### src/rtl/fifo_pkg.sv
// Shared constants and helpers for the async-FIFO read-side packer.
package fifo_pkg;

  localparam int DWIDTH_DEF = 8;
  localparam int PACK_DEF   = 4;
  localparam int PACK_MAX   = 16;

  function automatic int cnt_width(input int pack);
    return $clog2(pack + 1);
  endfunction

  localparam int CNTW = cnt_width(PACK_DEF);

  // Low `cnt` bits set; callers slice the result down to PACK bits.
  function automatic logic [PACK_MAX-1:0] keep_mask(input int unsigned cnt);
    logic [PACK_MAX:0] one;
    logic [PACK_MAX:0] m;
    one    = '0;
    one[0] = 1'b1;
    m      = (one << cnt) - one;
    return m[PACK_MAX-1:0];
  endfunction

endpackage

### src/rtl/fifo_rd_out_reg.sv
// Valid/ready holding register: loads a word, holds it while stalled, clears once accepted.
module fifo_rd_out_reg #(
  parameter int W = 32
) (
  input  logic         clk_i,
  input  logic         reset_i,
  input  logic         load_i,
  input  logic [W-1:0] data_i,
  input  logic         ready_i,
  output logic [W-1:0] data_o,
  output logic         valid_o
);

  logic [W-1:0] data_q, data_d;
  logic         valid_q, valid_d;

  // A load in the accept cycle reloads and keeps valid high (back-to-back words).
  always_comb begin
    data_d  = data_q;
    valid_d = valid_q;
    if (load_i) begin
      data_d  = data_i;
      valid_d = 1'b1;
    end else if (valid_q && ready_i) begin
      valid_d = 1'b0;
    end
  end

  always_ff @(posedge clk_i) begin
    if (reset_i) begin
      data_q  <= '0;
      valid_q <= 1'b0;
    end else begin
      data_q  <= data_d;
      valid_q <= valid_d;
    end
  end

  assign data_o  = data_q;
  assign valid_o = valid_q;

endmodule

### src/rtl/fifo_rd_packer.sv
// Drains the FIFO and packs PACK entries per output word on a valid/ready port.
// Define PACKER_FLUSH_EN to add a flush input that emits partial words with out_keep.
module fifo_rd_packer
  import fifo_pkg::*;
#(
  parameter  int DWIDTH = DWIDTH_DEF,
  parameter  int PACK   = PACK_DEF,
  localparam int OWIDTH = PACK * DWIDTH
) (
  input  logic              rclk,
  input  logic              reset,
  input  logic              empty,
  output logic              pop,
  input  logic [DWIDTH-1:0] rdata,
  output logic [OWIDTH-1:0] out_data,
  output logic              out_valid,
`ifdef PACKER_FLUSH_EN
  input  logic              flush,
  output logic [PACK-1:0]   out_keep,
`endif
  input  logic              out_ready
);

  localparam int            CW   = cnt_width(PACK);
  localparam logic [CW-1:0] LAST = CW'(PACK - 1);
`ifdef PACKER_FLUSH_EN
  localparam int            PW   = OWIDTH + PACK;
`else
  localparam int            PW   = OWIDTH;
`endif

  logic [CW-1:0]     cnt_q, cnt_d, eff;
  logic              inflight_q;
  logic [OWIDTH-1:0] asm_q, asm_d, asm_wr;
  logic              load;
  logic [PW-1:0]     load_payload, out_payload;
  logic              pop_hold;

`ifdef PACKER_FLUSH_EN
  logic                flush_pend_q, flush_pend_d;
  logic [PACK_MAX-1:0] mask_full;

  assign mask_full = keep_mask(32'(cnt_q));
  assign pop_hold  = flush_pend_q || ((eff == LAST) && out_valid);
`else
  assign pop_hold  = (eff == LAST) && out_valid;
`endif

  assign eff = cnt_q + CW'(inflight_q);
  // Never request the completing entry while the output register is still occupied.
  assign pop = !reset && !empty && !pop_hold;

  always_comb begin
    // NOTE: every signal driven here is defaulted first so no path can infer a latch.
    cnt_d        = cnt_q;
    asm_d        = asm_q;
    asm_wr       = asm_q;
    load         = 1'b0;
    load_payload = '0;
`ifdef PACKER_FLUSH_EN
    flush_pend_d = flush_pend_q | flush;
`endif
    for (int i = 0; i < PACK; i++) begin
      if (cnt_q == CW'(i)) asm_wr[i*DWIDTH +: DWIDTH] = rdata;
    end

    if (inflight_q) begin
      if (cnt_q == LAST) begin
        load  = 1'b1;
        cnt_d = '0;
        asm_d = '0;
`ifdef PACKER_FLUSH_EN
        load_payload = {{PACK{1'b1}}, asm_wr};
`else
        load_payload = asm_wr;
`endif
      end else begin
        cnt_d = cnt_q + CW'(1);
        asm_d = asm_wr;
      end
    end
`ifdef PACKER_FLUSH_EN
    else if (flush_pend_q && !out_valid) begin
      flush_pend_d = flush;
      if (cnt_q != '0) begin
        load         = 1'b1;
        load_payload = {mask_full[PACK-1:0], asm_q};
        cnt_d        = '0;
        asm_d        = '0;
      end
    end
`endif
  end

  // NOTE: sequential state uses non-blocking assignments so every register sees pre-edge values.
  always_ff @(posedge rclk) begin
    if (reset) begin
      // NOTE: the assembly data register is cleared too, so no stale entry leaks into a later word.
      cnt_q        <= '0;
      inflight_q   <= 1'b0;
      asm_q        <= '0;
`ifdef PACKER_FLUSH_EN
      flush_pend_q <= 1'b0;
`endif
    end else begin
      cnt_q        <= cnt_d;
      inflight_q   <= pop;
      asm_q        <= asm_d;
`ifdef PACKER_FLUSH_EN
      flush_pend_q <= flush_pend_d;
`endif
    end
  end

  fifo_rd_out_reg #(.W(PW)) u_out_reg (
    .clk_i   (rclk),
    .reset_i (reset),
    .load_i  (load),
    .data_i  (load_payload),
    .ready_i (out_ready),
    .data_o  (out_payload),
    .valid_o (out_valid)
  );

  assign out_data = out_payload[OWIDTH-1:0];
`ifdef PACKER_FLUSH_EN
  assign out_keep = out_payload[PW-1 -: PACK];
`endif

endmodule

### config.mk
export PLATFORM = asap7
export DESIGN_NAME = fifo_rd_packer
export DESIGN_NICKNAME = d
export VERILOG_FILES = /design/src/rtl/fifo_pkg.sv /design/src/rtl/fifo_rd_out_reg.sv /design/src/rtl/fifo_rd_packer.sv
export SDC_FILE = /design/constraint.sdc
export NUM_CORES = 1
export LEC_CHECK = 0
export BUFFER_PORTS_ARGS = -buffer_cell BUFx2_ASAP7_75t_R
export CELL_PAD_IN_SITES_DETAIL_PLACEMENT = 0
export CELL_PAD_IN_SITES_GLOBAL_PLACEMENT = 1
export CORE_AREA = 1.2 1.2 11.3 11.5
export CORNER = WC
export DETAILED_ROUTE_END_ITERATION = 10
export DIE_AREA = 0 0 12.5 12.7
export GPL_TIMING_DRIVEN = 0
export PLACE_DENSITY_LB_ADDON = 0.1
export SYNTH_ARGS = -nofsm -noshare
export SYNTH_HDL_FRONTEND = slang
export SYNTH_SLANG_ARGS = --single-unit
### constraint.sdc
# times in ps, capacitances in fF
create_clock -name rclk -period 420 [get_ports rclk]
set_input_delay 84 -clock rclk [delete_from_list [all_inputs] [get_ports rclk]]
set_output_delay 84 -clock rclk [all_outputs]
set_load 2 [all_outputs]
==> impl_results.md, run 1 <==
* Crit end category: output port
* Post-synth top area cell: DFFHQNx1_ASAP7_75t_R
* Area of the core region at 100 um^2
* Largest buffer count on any clock path at 2
* CTS H-Tree Depth at 3
* Die height at 12.7 um
* Setup skew after layout at 8.35 ps
* Share of the synthesized area in the top cell type at 39.0%
* Final standard cell count with taps included and fillers excluded at 468
* Final period demand of the worst path at 447 ps
* Violations in the final reports: negative setup slack
* Fraction of power spent switching nets at 23.7%
* RePlAce Congestion at 0.563
* Power density relative to cell area at 4640 nW/um^2
* Post-synthesis instance area at 45.7 um^2
* Launching element type of the critical path: register
* Maximum fanout along the worst path at 5
* Async SR Flop Fraction at 0%
* Width of the die at 12.5 um
* Worst r2r path cells at 7
* Max Slew Vio Count at 0
* Setup repair after global routing missed its margin: yes
* Count of maximum capacitance violations at 0
* DRC errors left at 0
* Global-route wire length before repair at 1350 um
* Post-synth top cells: INVx1_ASAP7_75t_R (66), DFFHQNx1_ASAP7_75t_R (61), OA211x2_ASAP7_75t_R (33), OR4x1_ASAP7_75t_R (33), BUFx6f_ASAP7_75t_R (30)
* Half-perimeter wire length after placement at 631 um
* Wirelength, routed at 846 um
* Final worst-path cycle share at 107%
* Comb pwr share at 9.1%
* Worst Hold Slack at 16.6 ps
* Transition time at the pin with the least slew margin at 80.2 ps
* Starting density of the core at 45.5%
* Hold violation count in the final report at 0
* Critical R2R Launch: inflight_q
* DR vias at 2962
* Number of ports placed on the die boundary at 46
* Worst setup endpoint: pop
* FF-to-FF setup slack at 20 ps
* Number of synthesized register bits at 61
* TritonCTS buffer count at 9
* Data arrival time of the critical path at 363 ps
* Cell area after placement at 51.0 um^2
* Min-Delay Path Class: in -> reg
* Maximum vdd drop at 0.00166 V
* Placed Cells at 446
* # clock sinks at 61
* Synthesized instance count at 328
* Drt wl/cell at 1.81 um
* Clock share of power at 34.7%
* Via count of the first global-routing pass at 2682
* Most instantiated library cell after synthesis: INVx1_ASAP7_75t_R
* # port buffers at 44
* Fill cell count at 521
* Crit Reg-Reg Endpoint: u_out_reg.data_o[1]
* Setup-failing EPs final at 1
* Floorplan row count at 37
* Synthesized netlist net count at 340
* Clock-pin slew on the worst setup and hold paths at 44 ps
* Total iterations of the first detailed-routing run at 3
* Global routing usage summed across all routing layers at 6.75%
* Avg Cell Area, Syn at 0.139 um^2
* Congestion Overflow GR at 0
* Main area contributors after synthesis: DFFHQNx1_ASAP7_75t_R (39%), BUFx6f_ASAP7_75t_R (9.6%), OA211x2_ASAP7_75t_R (8.4%), OR4x1_ASAP7_75t_R (7.4%), INVx1_ASAP7_75t_R (6.3%)
* Proportion of layout cells with a drive suffix above 1 at 50.0%
* Root buffer cell: BUFx2_ASAP7_75t_R
* Normalized max-slew margin at 74.9%
* Count of antenna diodes in the layout at 0
* Leakage power figure at 0.853 uW
* Final Total Pwr at 247 uW
* Flip-flop cell with the highest count after synthesis: DFFHQNx1_ASAP7_75t_R
* Launch instance of the worst min-delay path: empty
* Maximum number of pins on one net before global-route repair at 16
* Clock latency on the worst-skew pair at 93 ps
* Worst setup path category: reg -> out
* Outcome: finished, violations left
* Post-synthesis to final-layout area growth at 16.3%
* Top achievable clock speed at 2.24 GHz
* Total die area at 159 um^2
* Number of nets in the finished design at 403
* Switch Pwr at 58.4 uW
* Required time at the worst-slack endpoint at 336 ps
* Sequential share of the synthesized area at 39.0%
* Internal Pwr Total at 187 uW
* Residual antenna-violating net count after detailed routing at 0
* Final setup slack of the worst path at -27.3 ps
* Warnings, synthesis at 1
* Layout Utilization at 52.9%
* Count of hold buffers inserted by post-cts repair at 0
* Critical Path Source: cnt_q[1]
* Count of routing violations after the opening detailed-route iteration at 50
* Post-synth cell types at 24
* Via-per-instance ratio at 6.33
* TritonCTS clock tree: done
* Portion of total power attributed to sequential cells at 56.1%
* Post-route cell area at 53.1 um^2
==> power groups by stage <==
stage | sequential [uW] | combinational (uW) | clock, uW
6_report | 138 | 22.5 | 85.7
5_1_grt | 138 | 23.6 | 92.2
4_1_cts | 138 | 22.8 | 88.0
3_5_place_dp | 144 | 21.7 | 0
3_3_place_gp | 144 | 21.7 | 0
2_1_floorplan | 144 | 16.9 | 0
==> worst min path at each step <==
stage	end	depth (start not counted)
after floorplan	asm_q[0]	2
after global placement	asm_q[2]	2
after detailed placement	asm_q[1]	2
after CTS	inflight_q	3
after global routing	inflight_q	3
final	inflight_q	3
==> state kept, by name (all words and copies together), names as in the netlist <==
name,count
u_out_reg.data_o,32
asm_q,24
cnt_q,3
inflight_q,1
u_out_reg.valid_o,1
==> cells in the final DEF, fill, tap and decap left out <==
| master | count |
|---|---|
| BUFx2_ASAP7_75t_R | 86 |
| OR2x6_ASAP7_75t_R | 1 |
| BUFx10_ASAP7_75t_R | 2 |
| AND3x1_ASAP7_75t_R | 3 |
| AO31x2_ASAP7_75t_R | 8 |
| NOR2x1_ASAP7_75t_R | 3 |
| AND5x2_ASAP7_75t_R | 1 |
| OA31x2_ASAP7_75t_R | 9 |
| INVx5_ASAP7_75t_R | 1 |
| OA21x2_ASAP7_75t_R | 9 |
| AOI21x1_ASAP7_75t_R | 8 |
| BUFx3_ASAP7_75t_R | 5 |
| OR5x1_ASAP7_75t_R | 8 |
| OR4x1_ASAP7_75t_R | 33 |
| DFFHQNx1_ASAP7_75t_R | 61 |
| BUFx4f_ASAP7_75t_R | 3 |
| INVx1_ASAP7_75t_R | 65 |
| AO22x1_ASAP7_75t_R | 8 |
| AND2x2_ASAP7_75t_R | 1 |
| INVx2_ASAP7_75t_R | 1 |
| XOR2x2_ASAP7_75t_R | 1 |
| AND5x1_ASAP7_75t_R | 8 |
| BUFx6f_ASAP7_75t_R | 31 |
| XNOR2x2_ASAP7_75t_R | 2 |
| BUFx12f_ASAP7_75t_R | 3 |
| OA211x2_ASAP7_75t_R | 33 |
==> logic make-up (layout without fill, tap and decap cells) <==
family | Yosys count | after routing | share of synthesized area, %
flip-flops | 61 | 61 | 39.0
AO/OA/AOI/OAI | 75 | 75 | 23.2
XOR/XNOR | 3 | 3 | 1.05
AND/OR/NAND/NOR | 58 | 58 | 13.8
buffers and inverters | 131 | 197 | 23.0
==> metrics by stage <==
step / setup TNS (ps) / setup slack [ps]
after floorplan: 0 / 46.4
after global placement: 0 / 11.3
final: -27.3 / -27.3
after detailed placement: 0 / 10.6
after global routing: -45.8 / -45.8
after CTS: -53.1 / -53.1
==> per-layer routing <==
layer  vias up  global-route usage (%)  wire [um]
M2        1575                    16.0        378
M6           0                       0          0
M5           0                    2.68         34
M7           -                       0          0
M3         117                    11.8        368
M1        1233                       -          -
M4          37                    2.86         65
==> repair_timing <==
action | CTS | global route
setup buffers | 4 | 7
setup endpoints to repair | 1 | 32
cloned | 0 | 0
gates resized for setup | 2 | 9
pin swaps | 3 | 0
==> critical path, cell delays in order, from the launching register on <==
cell,delay (ps)
DFFHQNx1_ASAP7_75t_R,109
BUFx6f_ASAP7_75t_R,42
OR4x1_ASAP7_75t_R,62
AND3x1_ASAP7_75t_R,29
BUFx3_ASAP7_75t_R,29
==> area by class of cell <==
cell class                      count  area [um^2]  share of cell area [%]
Multi-Input combinational cell    136         17.4                    32.7
Sequential cell                    61         17.8                    33.5
Clock buffer                       14         1.37                    2.58
Timing Repair Buffer               55         4.02                    7.58
Tap cell                           74         2.16                    4.06
Buffer                             61         7.38                    13.9
Inverter                           67         3.00                    5.66
Note: power is estimated with default switching activity, not from simulation.
==> run 2: changes to the inputs <==
--- a/config.mk
+++ b/config.mk
@@ -8,12 +8,13 @@
 export BUFFER_PORTS_ARGS = -buffer_cell BUFx2_ASAP7_75t_R
 export CELL_PAD_IN_SITES_DETAIL_PLACEMENT = 0
 export CELL_PAD_IN_SITES_GLOBAL_PLACEMENT = 1
-export CORE_AREA = 1.2 1.2 11.3 11.5
+export CORE_AREA = 1.2 1.2 10.9 11.1
 export CORNER = WC
 export DETAILED_ROUTE_END_ITERATION = 10
-export DIE_AREA = 0 0 12.5 12.7
+export DIE_AREA = 0 0 12.1 12.3
 export GPL_TIMING_DRIVEN = 0
 export PLACE_DENSITY_LB_ADDON = 0.1
+export SETUP_SLACK_MARGIN = 50.0
 export SYNTH_ARGS = -nofsm -noshare
 export SYNTH_HDL_FRONTEND = slang
 export SYNTH_SLANG_ARGS = --single-unit
==> constraint.sdc (replaced) <==
# times in ps, capacitances in fF
create_clock -name rclk -period 575 [get_ports rclk]
set_input_delay 115 -clock rclk [delete_from_list [all_inputs] [get_ports rclk]]
set_output_delay 115 -clock rclk [all_outputs]
set_load 2 [all_outputs]
==> run 2 against run 1 <==
Net effect: the run now ends clean; critical path depth up 1; sequential share of layout area up 0.083 points; first-iteration DRC count decreased by 8.0%; final area decreased by 0.25%; final cell count is 0.64% lower; highest routed layer unchanged; register-to-register slack better by 140 ps; via count decreased by 0.61%; worst setup slack improved by 99 ps; worst hold slack gained 29 ps.
==> impl_results.md, run 2 (same netlist as run 1, synthesis figures left out) <==
* Area of the core region at 93.4 um^2 (-6.9%)
* M4 wire length at 51 um (-22%)
* Die height at 12.3 um (-3.1%)
* Comb pwr share at 9.3% (+0.2 points)
* Internal Pwr Total at 137 uW (-27%)
* Number of nets in the finished design at 401 (-0.50%)
* Cell area after placement at 51.0 um^2 (-0.11%)
* Power density relative to cell area at 3400 nW/um^2 (-27%)
* Setup-failing EPs final at 0 (-1)
* Starting density of the core at 48.9% (+3.4 points)
* Half-perimeter wire length after placement at 612 um (-2.9%)
* Layout Utilization at 56.7% (+3.8 points)
* Switch Pwr at 42.2 uW (-28%)
* Launch instance of the worst min-delay path: empty
* Hold violation count in the final report at 0 (unchanged)
* Maximum number of pins on one net before global-route repair at 11 (-5)
* Congestion Overflow GR at 0 (unchanged)
* Count of maximum capacitance violations at 0 (unchanged)
* Setup skew after layout at 8.85 ps (+0.502 ps)
* Setup repair after global routing missed its margin: no
* CTS H-Tree Depth at 3 (unchanged)
* Largest buffer count on any clock path at 2 (unchanged)
* Clock share of power at 34.6% (about the same)
* Data arrival time of the critical path at 388 ps (+25 ps)
* Portion of total power attributed to sequential cells at 56.1% (about the same)
* Max Slew Vio Count at 0 (unchanged)
* Most used cells in the layout excluding fill and tap cells: BUFx2_ASAP7_75t_R (86), INVx1_ASAP7_75t_R (66), DFFHQNx1_ASAP7_75t_R (61)
* Slowest cell delay on critical path at 92 ps (-17 ps)
* Crit end category: output port
* Total routed wire length on the M2 layer at 362 um (-4.2%)
* Via-per-instance ratio at 6.33 (about the same)
* Number of ports placed on the die boundary at 46 (unchanged)
* Total die area at 149 um^2 (-6.2%)
* # clock sinks at 61 (unchanged)
* DRC errors left at 0 (unchanged)
* Critical Path Source: inflight_q
* Final Total Pwr at 180 uW (-27%)
* TritonCTS buffer count at 9 (unchanged)
* Wire length on M3 at 383 um (+4.1%)
* Drt wl/cell at 1.80 um (-0.66%)
* Residual antenna-violating net count after detailed routing at 0 (unchanged)
* Count of antenna diodes in the layout at 0 (unchanged)
* # port buffers at 44 (unchanged)
* Floorplan row count at 36 (-2.7%)
* Outcome: finished, final reports clean
* Crit path buf inv count at 2 (unchanged)
* Top achievable clock speed at 1.99 GHz
* TritonCTS clock tree: done
* Root buffer cell: BUFx2_ASAP7_75t_R
* Max FFs per register at 32 (unchanged)
* Final worst-path cycle share at 87.5%
* Placement-stage worst setup slack at 135 ps (+124 ps)
* Proportion of layout cells with a drive suffix above 1 at 49.6% (-0.38 points)
* Worst setup path category: reg -> out
* Most common cell after layout, fill and taps aside: BUFx2_ASAP7_75t_R
* Final setup slack of the worst path at 72.2 ps (+99.5 ps)
* Maximum vdd drop at 0.00115 V (-30%)
* Maximum fanout along the worst path at 2 (-3)
* Clock latency on the worst-skew pair at 93 ps (about the same)
* Count of routing violations after the opening detailed-route iteration at 46 (-8.0%)
* Global-route wire length before repair at 1300 um (-3.6%)
* Required time at the worst-slack endpoint at 460 ps (+124 ps)
* Critical Path, Cell by Cell: BUFx6f > XNOR2x2 > OR4x1 > AND3x1 > BUFx3
* Final period demand of the worst path at 503 ps
* Width of the die at 12.1 um (-3.2%)
* Leakage power figure at 0.850 uW (-0.42%)
* Fraction of power spent switching nets at 23.4% (-0.25 points)
* Min-Delay Path Class: in -> reg
* Post-synthesis to final-layout area growth at 16.0%
* Global routing usage summed across all routing layers at 6.91% (+0.16 points)
* Via count of the first global-routing pass at 2688 (+0.22%)
* Cell family with most CP delay: flip-flops
* Normalized max-slew margin at 73.3% (-1.6 points)
* Post-route cell area at 53.0 um^2 (-0.25%)
* Total iterations of the first detailed-routing run at 2 (-1)
* Summed negative setup slack over all endpoints at 0 ps (+27.3 ps)
* Clock-pin slew on the worst setup and hold paths at 46 ps (+2 ps)
* Launching element type of the critical path: register
* DR vias at 2944 (-0.61%)
* Highest-delay cell along the critical path: DFFHQNx1_ASAP7_75t_R
* Transition time at the pin with the least slew margin at 85.4 ps (+5.20 ps)
* Wirelength, routed at 835 um (-1.3%)
* Critical R2R Launch: cnt_q[0]
* Count of hold buffers inserted by post-cts repair at 0 (unchanged)
* RePlAce Congestion at 0.559 (-0.73%)
## run 2: area by class of cell
| cell class | instances | area, um^2 |
|---|---|---|
| plain buffers | 64 | 7.68 |
| multi-input cells | 136 | 17.4 |
| repair buffers | 50 | 3.66 |
| well taps | 72 | 2.10 |
| fillers | 523 | 40.5 |
| inverters | 67 | 2.96 |
| flip-flops and latches | 61 | 17.8 |
| clock buffers | 15 | 1.40 |
## run 2: what timing repair did
item                       in CTS  in global routing
pin swaps                       0                  3
setup buffers                   2                  4
setup endpoints to repair       1                  1
gates resized for setup         3                  2
## run 2: power groups by stage
stage	logic (uW)	clock network (uW)	registers, uW
global route	17.5	67.1	101
detailed placement	16.0	0	105
CTS	16.3	63.9	101
floorplan	12.5	0	105
global placement	16.0	0	105
finish	16.8	62.3	101
## run 2: metrics by stage
| stage | hold WS [ps] | std cells |
|---|---|---|
| finish | 45.8 | 465 |
| global route | 38.9 | 465 |
| CTS | 42.2 | 461 |
| detailed placement | 94.6 | 444 |
| global placement | 94.4 | 444 |
| floorplan | 92.3 | 328 |
## run 2: routing by layer
metal / global-route usage [%] / vias up / part of all wire [%]
M5: 3.25 / 0 / 4.6
M3: 13.0 / 123 / 46
M2: 15.4 / 1552 / 43
M7: 0 / - / 0
M1: - / 1230 / -
M4: 2.22 / 39 / 6.1
M6: 0 / 0 / 0
## run 2: worst paths after layout
path | slack [ps] | depth (start not counted) | to
max | 72 | 5 | pop
min | 46 | 3 | inflight_q
min reg2reg | 95 | 2 | asm_q[6]
max reg2reg | 158 | 7 | u_out_reg.data_o[16]
## run 2: worst min-delay path, delay by kind of cell
family / cells / cell delay (ps)
buf+inv: 2 / 29
simple gates: 1 / 22
==> run 3: changes to the inputs <==
--- a/config.mk
+++ b/config.mk
@@ -6,10 +6,12 @@
 export NUM_CORES = 1
 export LEC_CHECK = 0
 export BUFFER_PORTS_ARGS = -buffer_cell BUFx2_ASAP7_75t_R
+export CAP_MARGIN = 20
 export CELL_PAD_IN_SITES_DETAIL_PLACEMENT = 0
 export CELL_PAD_IN_SITES_GLOBAL_PLACEMENT = 1
 export CORE_AREA = 1.2 1.2 10.9 11.1
 export CORNER = WC
+export CTS_BUF_LIST = BUFx16f_ASAP7_75t_R
 export DETAILED_ROUTE_END_ITERATION = 10
 export DIE_AREA = 0 0 12.1 12.3
 export GPL_TIMING_DRIVEN = 0
==> run 3 against run 2 <==
Net effect: sequential cell count unchanged; maximum frequency decreased by 0.25%; via count shrank 1.6%; critical path type unchanged.
==> impl_results.md, run 3 (same netlist as run 1, synthesis figures left out) <==
* Endpoint of the worst hold-timing path: inflight_q
* Crit end category: output port
* Layout Utilization at 58.0% (+1.3 points)
* Global-route wire length before repair at 1320 um (+1.2%)
* # port buffers at 44 (unchanged)
* Top achievable clock speed at 1.98 GHz (-0.25%)
* Total die area at 149 um^2 (unchanged)
* Count of hold buffers inserted by post-cts repair at 0 (unchanged)
* Starting density of the core at 48.9% (unchanged)
* Most common cell after layout, fill and taps aside: BUFx2_ASAP7_75t_R
* Total iterations of the first detailed-routing run at 3 (+1)
* Most utilized layer in the global route result: M2
* Maximum number of pins on one net before global-route repair at 11 (unchanged)
* Hold violation count in the final report at 0 (unchanged)
* Global routing usage summed across all routing layers at 6.98% (+0.070 points)
* Width of the die at 12.1 um (unchanged)
* Cells on Worst Hold Path at 3 (unchanged)
* Global Route M4 Usage at 2.22% (unchanged)
* Root buffer cell: BUFx16f_ASAP7_75t_R
* Area of the core region at 93.4 um^2 (unchanged)
* Die height at 12.3 um (unchanged)
* M3 Use GR at 13.2% (+0.12 points)
* Via-per-instance ratio at 6.31 (-0.31%)
* TritonCTS buffer count at 9 (unchanged)
* DRC errors left at 0 (unchanged)
* Proportion of layout cells with a drive suffix above 1 at 48.1% (-1.6 points)
* Post-synthesis to final-layout area growth at 18.7%
* Count of maximum capacitance violations at 0 (unchanged)
* Outcome: finished, final reports clean
* Cell family with most CP delay: flip-flops
* TritonCTS clock tree: done
* Via count of the first global-routing pass at 2702 (+0.52%)
* Critical R2R Launch: inflight_q
* Launch instance of the worst min-delay path: empty
* Max FFs per register at 32 (unchanged)
* Required time at the worst-slack endpoint at 460 ps (about the same)
* Max Slew Vio Count at 0 (unchanged)
* Worst r2r path cells at 5 (-2)
* # clock sinks at 61 (unchanged)
* Number of nets in the finished design at 395 (-1.5%)
* Clock-pin slew on the worst setup and hold paths at 14 ps (-32 ps)
* Count of routing violations after the opening detailed-route iteration at 24 (-48%)
* Setup skew after layout at 7.60 ps (-1.25 ps)
* Transition time at the pin with the least slew margin at 80.3 ps (-5.05 ps)
* M2 Resource Use GR at 15.7% (+0.31 points)
* RePlAce Congestion at 0.559 (unchanged)
* Normalized max-slew margin at 74.9% (+1.6 points)
* CTS H-Tree Depth at 3 (unchanged)
* DR vias at 2897 (-1.6%)
* Clock latency on the worst-skew pair at 67 ps (-26 ps)
* Highest-delay cell along the critical path: DFFHQNx1_ASAP7_75t_R
* Launching element type of the critical path: register
* Maximum fanout along the worst path at 10 (+8)
* Cell area after placement at 51.0 um^2 (unchanged)
* Count of antenna diodes in the layout at 0 (unchanged)
* Post-route cell area at 54.2 um^2 (+2.3%)
* Min-Delay Path Class: in -> reg
* Critical Path, Cell by Cell: BUFx6f > XNOR2x2 > OR4x1 > AND3x1 > BUFx2
* Number of ports placed on the die boundary at 46 (unchanged)
* Fill cell count at 513 (-1.9%)
* Setup-failing EPs final at 0 (unchanged)
* Final worst-path cycle share at 87.7% (+0.22 points)
* Drt wl/cell at 1.81 um (+0.82%)
* Residual antenna-violating net count after detailed routing at 0 (unchanged)
* Congestion Overflow GR at 0 (unchanged)
* Sequential cell area in the final layout at 17.8 um^2 (unchanged)
* Largest buffer count on any clock path at 2 (unchanged)
* Leakage power figure at 0.883 uW (+3.9%)
* Final period demand of the worst path at 504 ps (+1.28 ps)
* Floorplan row count at 36 (unchanged)
* FF-to-FF setup slack at 203 ps (+45 ps)
* Setup repair after global routing missed its margin: no
* Data arrival time of the critical path at 389 ps (about the same)
* Wirelength, routed at 831 um (-0.48%)
* Power density relative to cell area at 4550 nW/um^2 (+34%)
* Worst setup path category: reg -> out
* Slowest cell delay on critical path at 94 ps (+2 ps)
* Crit path buf inv count at 2 (unchanged)
* Summed negative setup slack over all endpoints at 0 ps (unchanged)
* Maximum vdd drop at 0.00173 V (+50%)
* Crit Reg-Reg Endpoint: asm_q[23]
* Multi-input logic area at 17.4 um^2 (unchanged)
* Half-perimeter wire length after placement at 612 um (unchanged)
* Most used cells in the layout excluding fill and tap cells: BUFx2_ASAP7_75t_R (70), INVx1_ASAP7_75t_R (69), DFFHQNx1_ASAP7_75t_R (61)
[run 3: cell count changes in the layout (fill, tap and decap cells not counted), moves of 2 or more]
cell,before,now
INVx1_ASAP7_75t_R,66,69
BUFx4f_ASAP7_75t_R,3,1
BUFx10_ASAP7_75t_R,2,0
BUFx16f_ASAP7_75t_R,0,9
BUFx2_ASAP7_75t_R,86,70
INVx2_ASAP7_75t_R,0,3
[run 3: what timing repair did]
action | CTS | global route
endpoints found under the setup margin | 0 | 1
gates resized for setup | 0 | 1
setup buffers | 0 | 0
[run 3: cell type report]
cell class / instances / share of cell area (%)
well taps: 72 / 3.87
plain buffers: 64 / 14.0
repair buffers: 44 / 5.92
multi-input cells: 136 / 32.1
clock buffers: 9 / 5.33
inverters: 67 / 5.46
clock inverters: 6 / 0.565
flip-flops and latches: 61 / 32.8
[run 3: report_power, final]
part | internal (uW) | total (uW) | switching [uW]
logic | 6.43 | 16.2 | 9.08
clock network | 85.2 | 127 | 41.9
registers | 102 | 103 | 0.640
[run 3: metal layers]
metal / wire (um) / share of wire (%)
M2: 365 / 44
M3: 381 / 46
M4: 47 / 5.7
M5: 36 / 4.3
M6: 0 / 0
M7: 0 / 0
[run 3: worst max-delay path by stage]
stage	start	end	slack, ps	cells after the start
after detailed placement	inflight_q	pop	135	5
after floorplan	inflight_q	pop	170	4
final	inflight_q	pop	71	5
after global routing	inflight_q	pop	59	5
after global placement	inflight_q	pop	135	5
after CTS	inflight_q	pop	63	5
[run 3: worst min-delay path: cells and delay by family]
kind,cells,cell delay [ps]
buffers and inverters,2,29
AND/OR/NAND/NOR,1,22
[run 3: stage by stage]
step / instances / total power, uW / setup WS (ps) / hold WS (ps)
floorplan: 328 / 118 / 170 / 92.3
detailed placement: 444 / 121 / 135 / 94.6
CTS: 459 / 248 / 63.2 / 83.2
finish: 459 / 246 / 70.9 / 81.0
global placement: 444 / 121 / 135 / 94.4
global route: 459 / 253 / 58.7 / 83.7
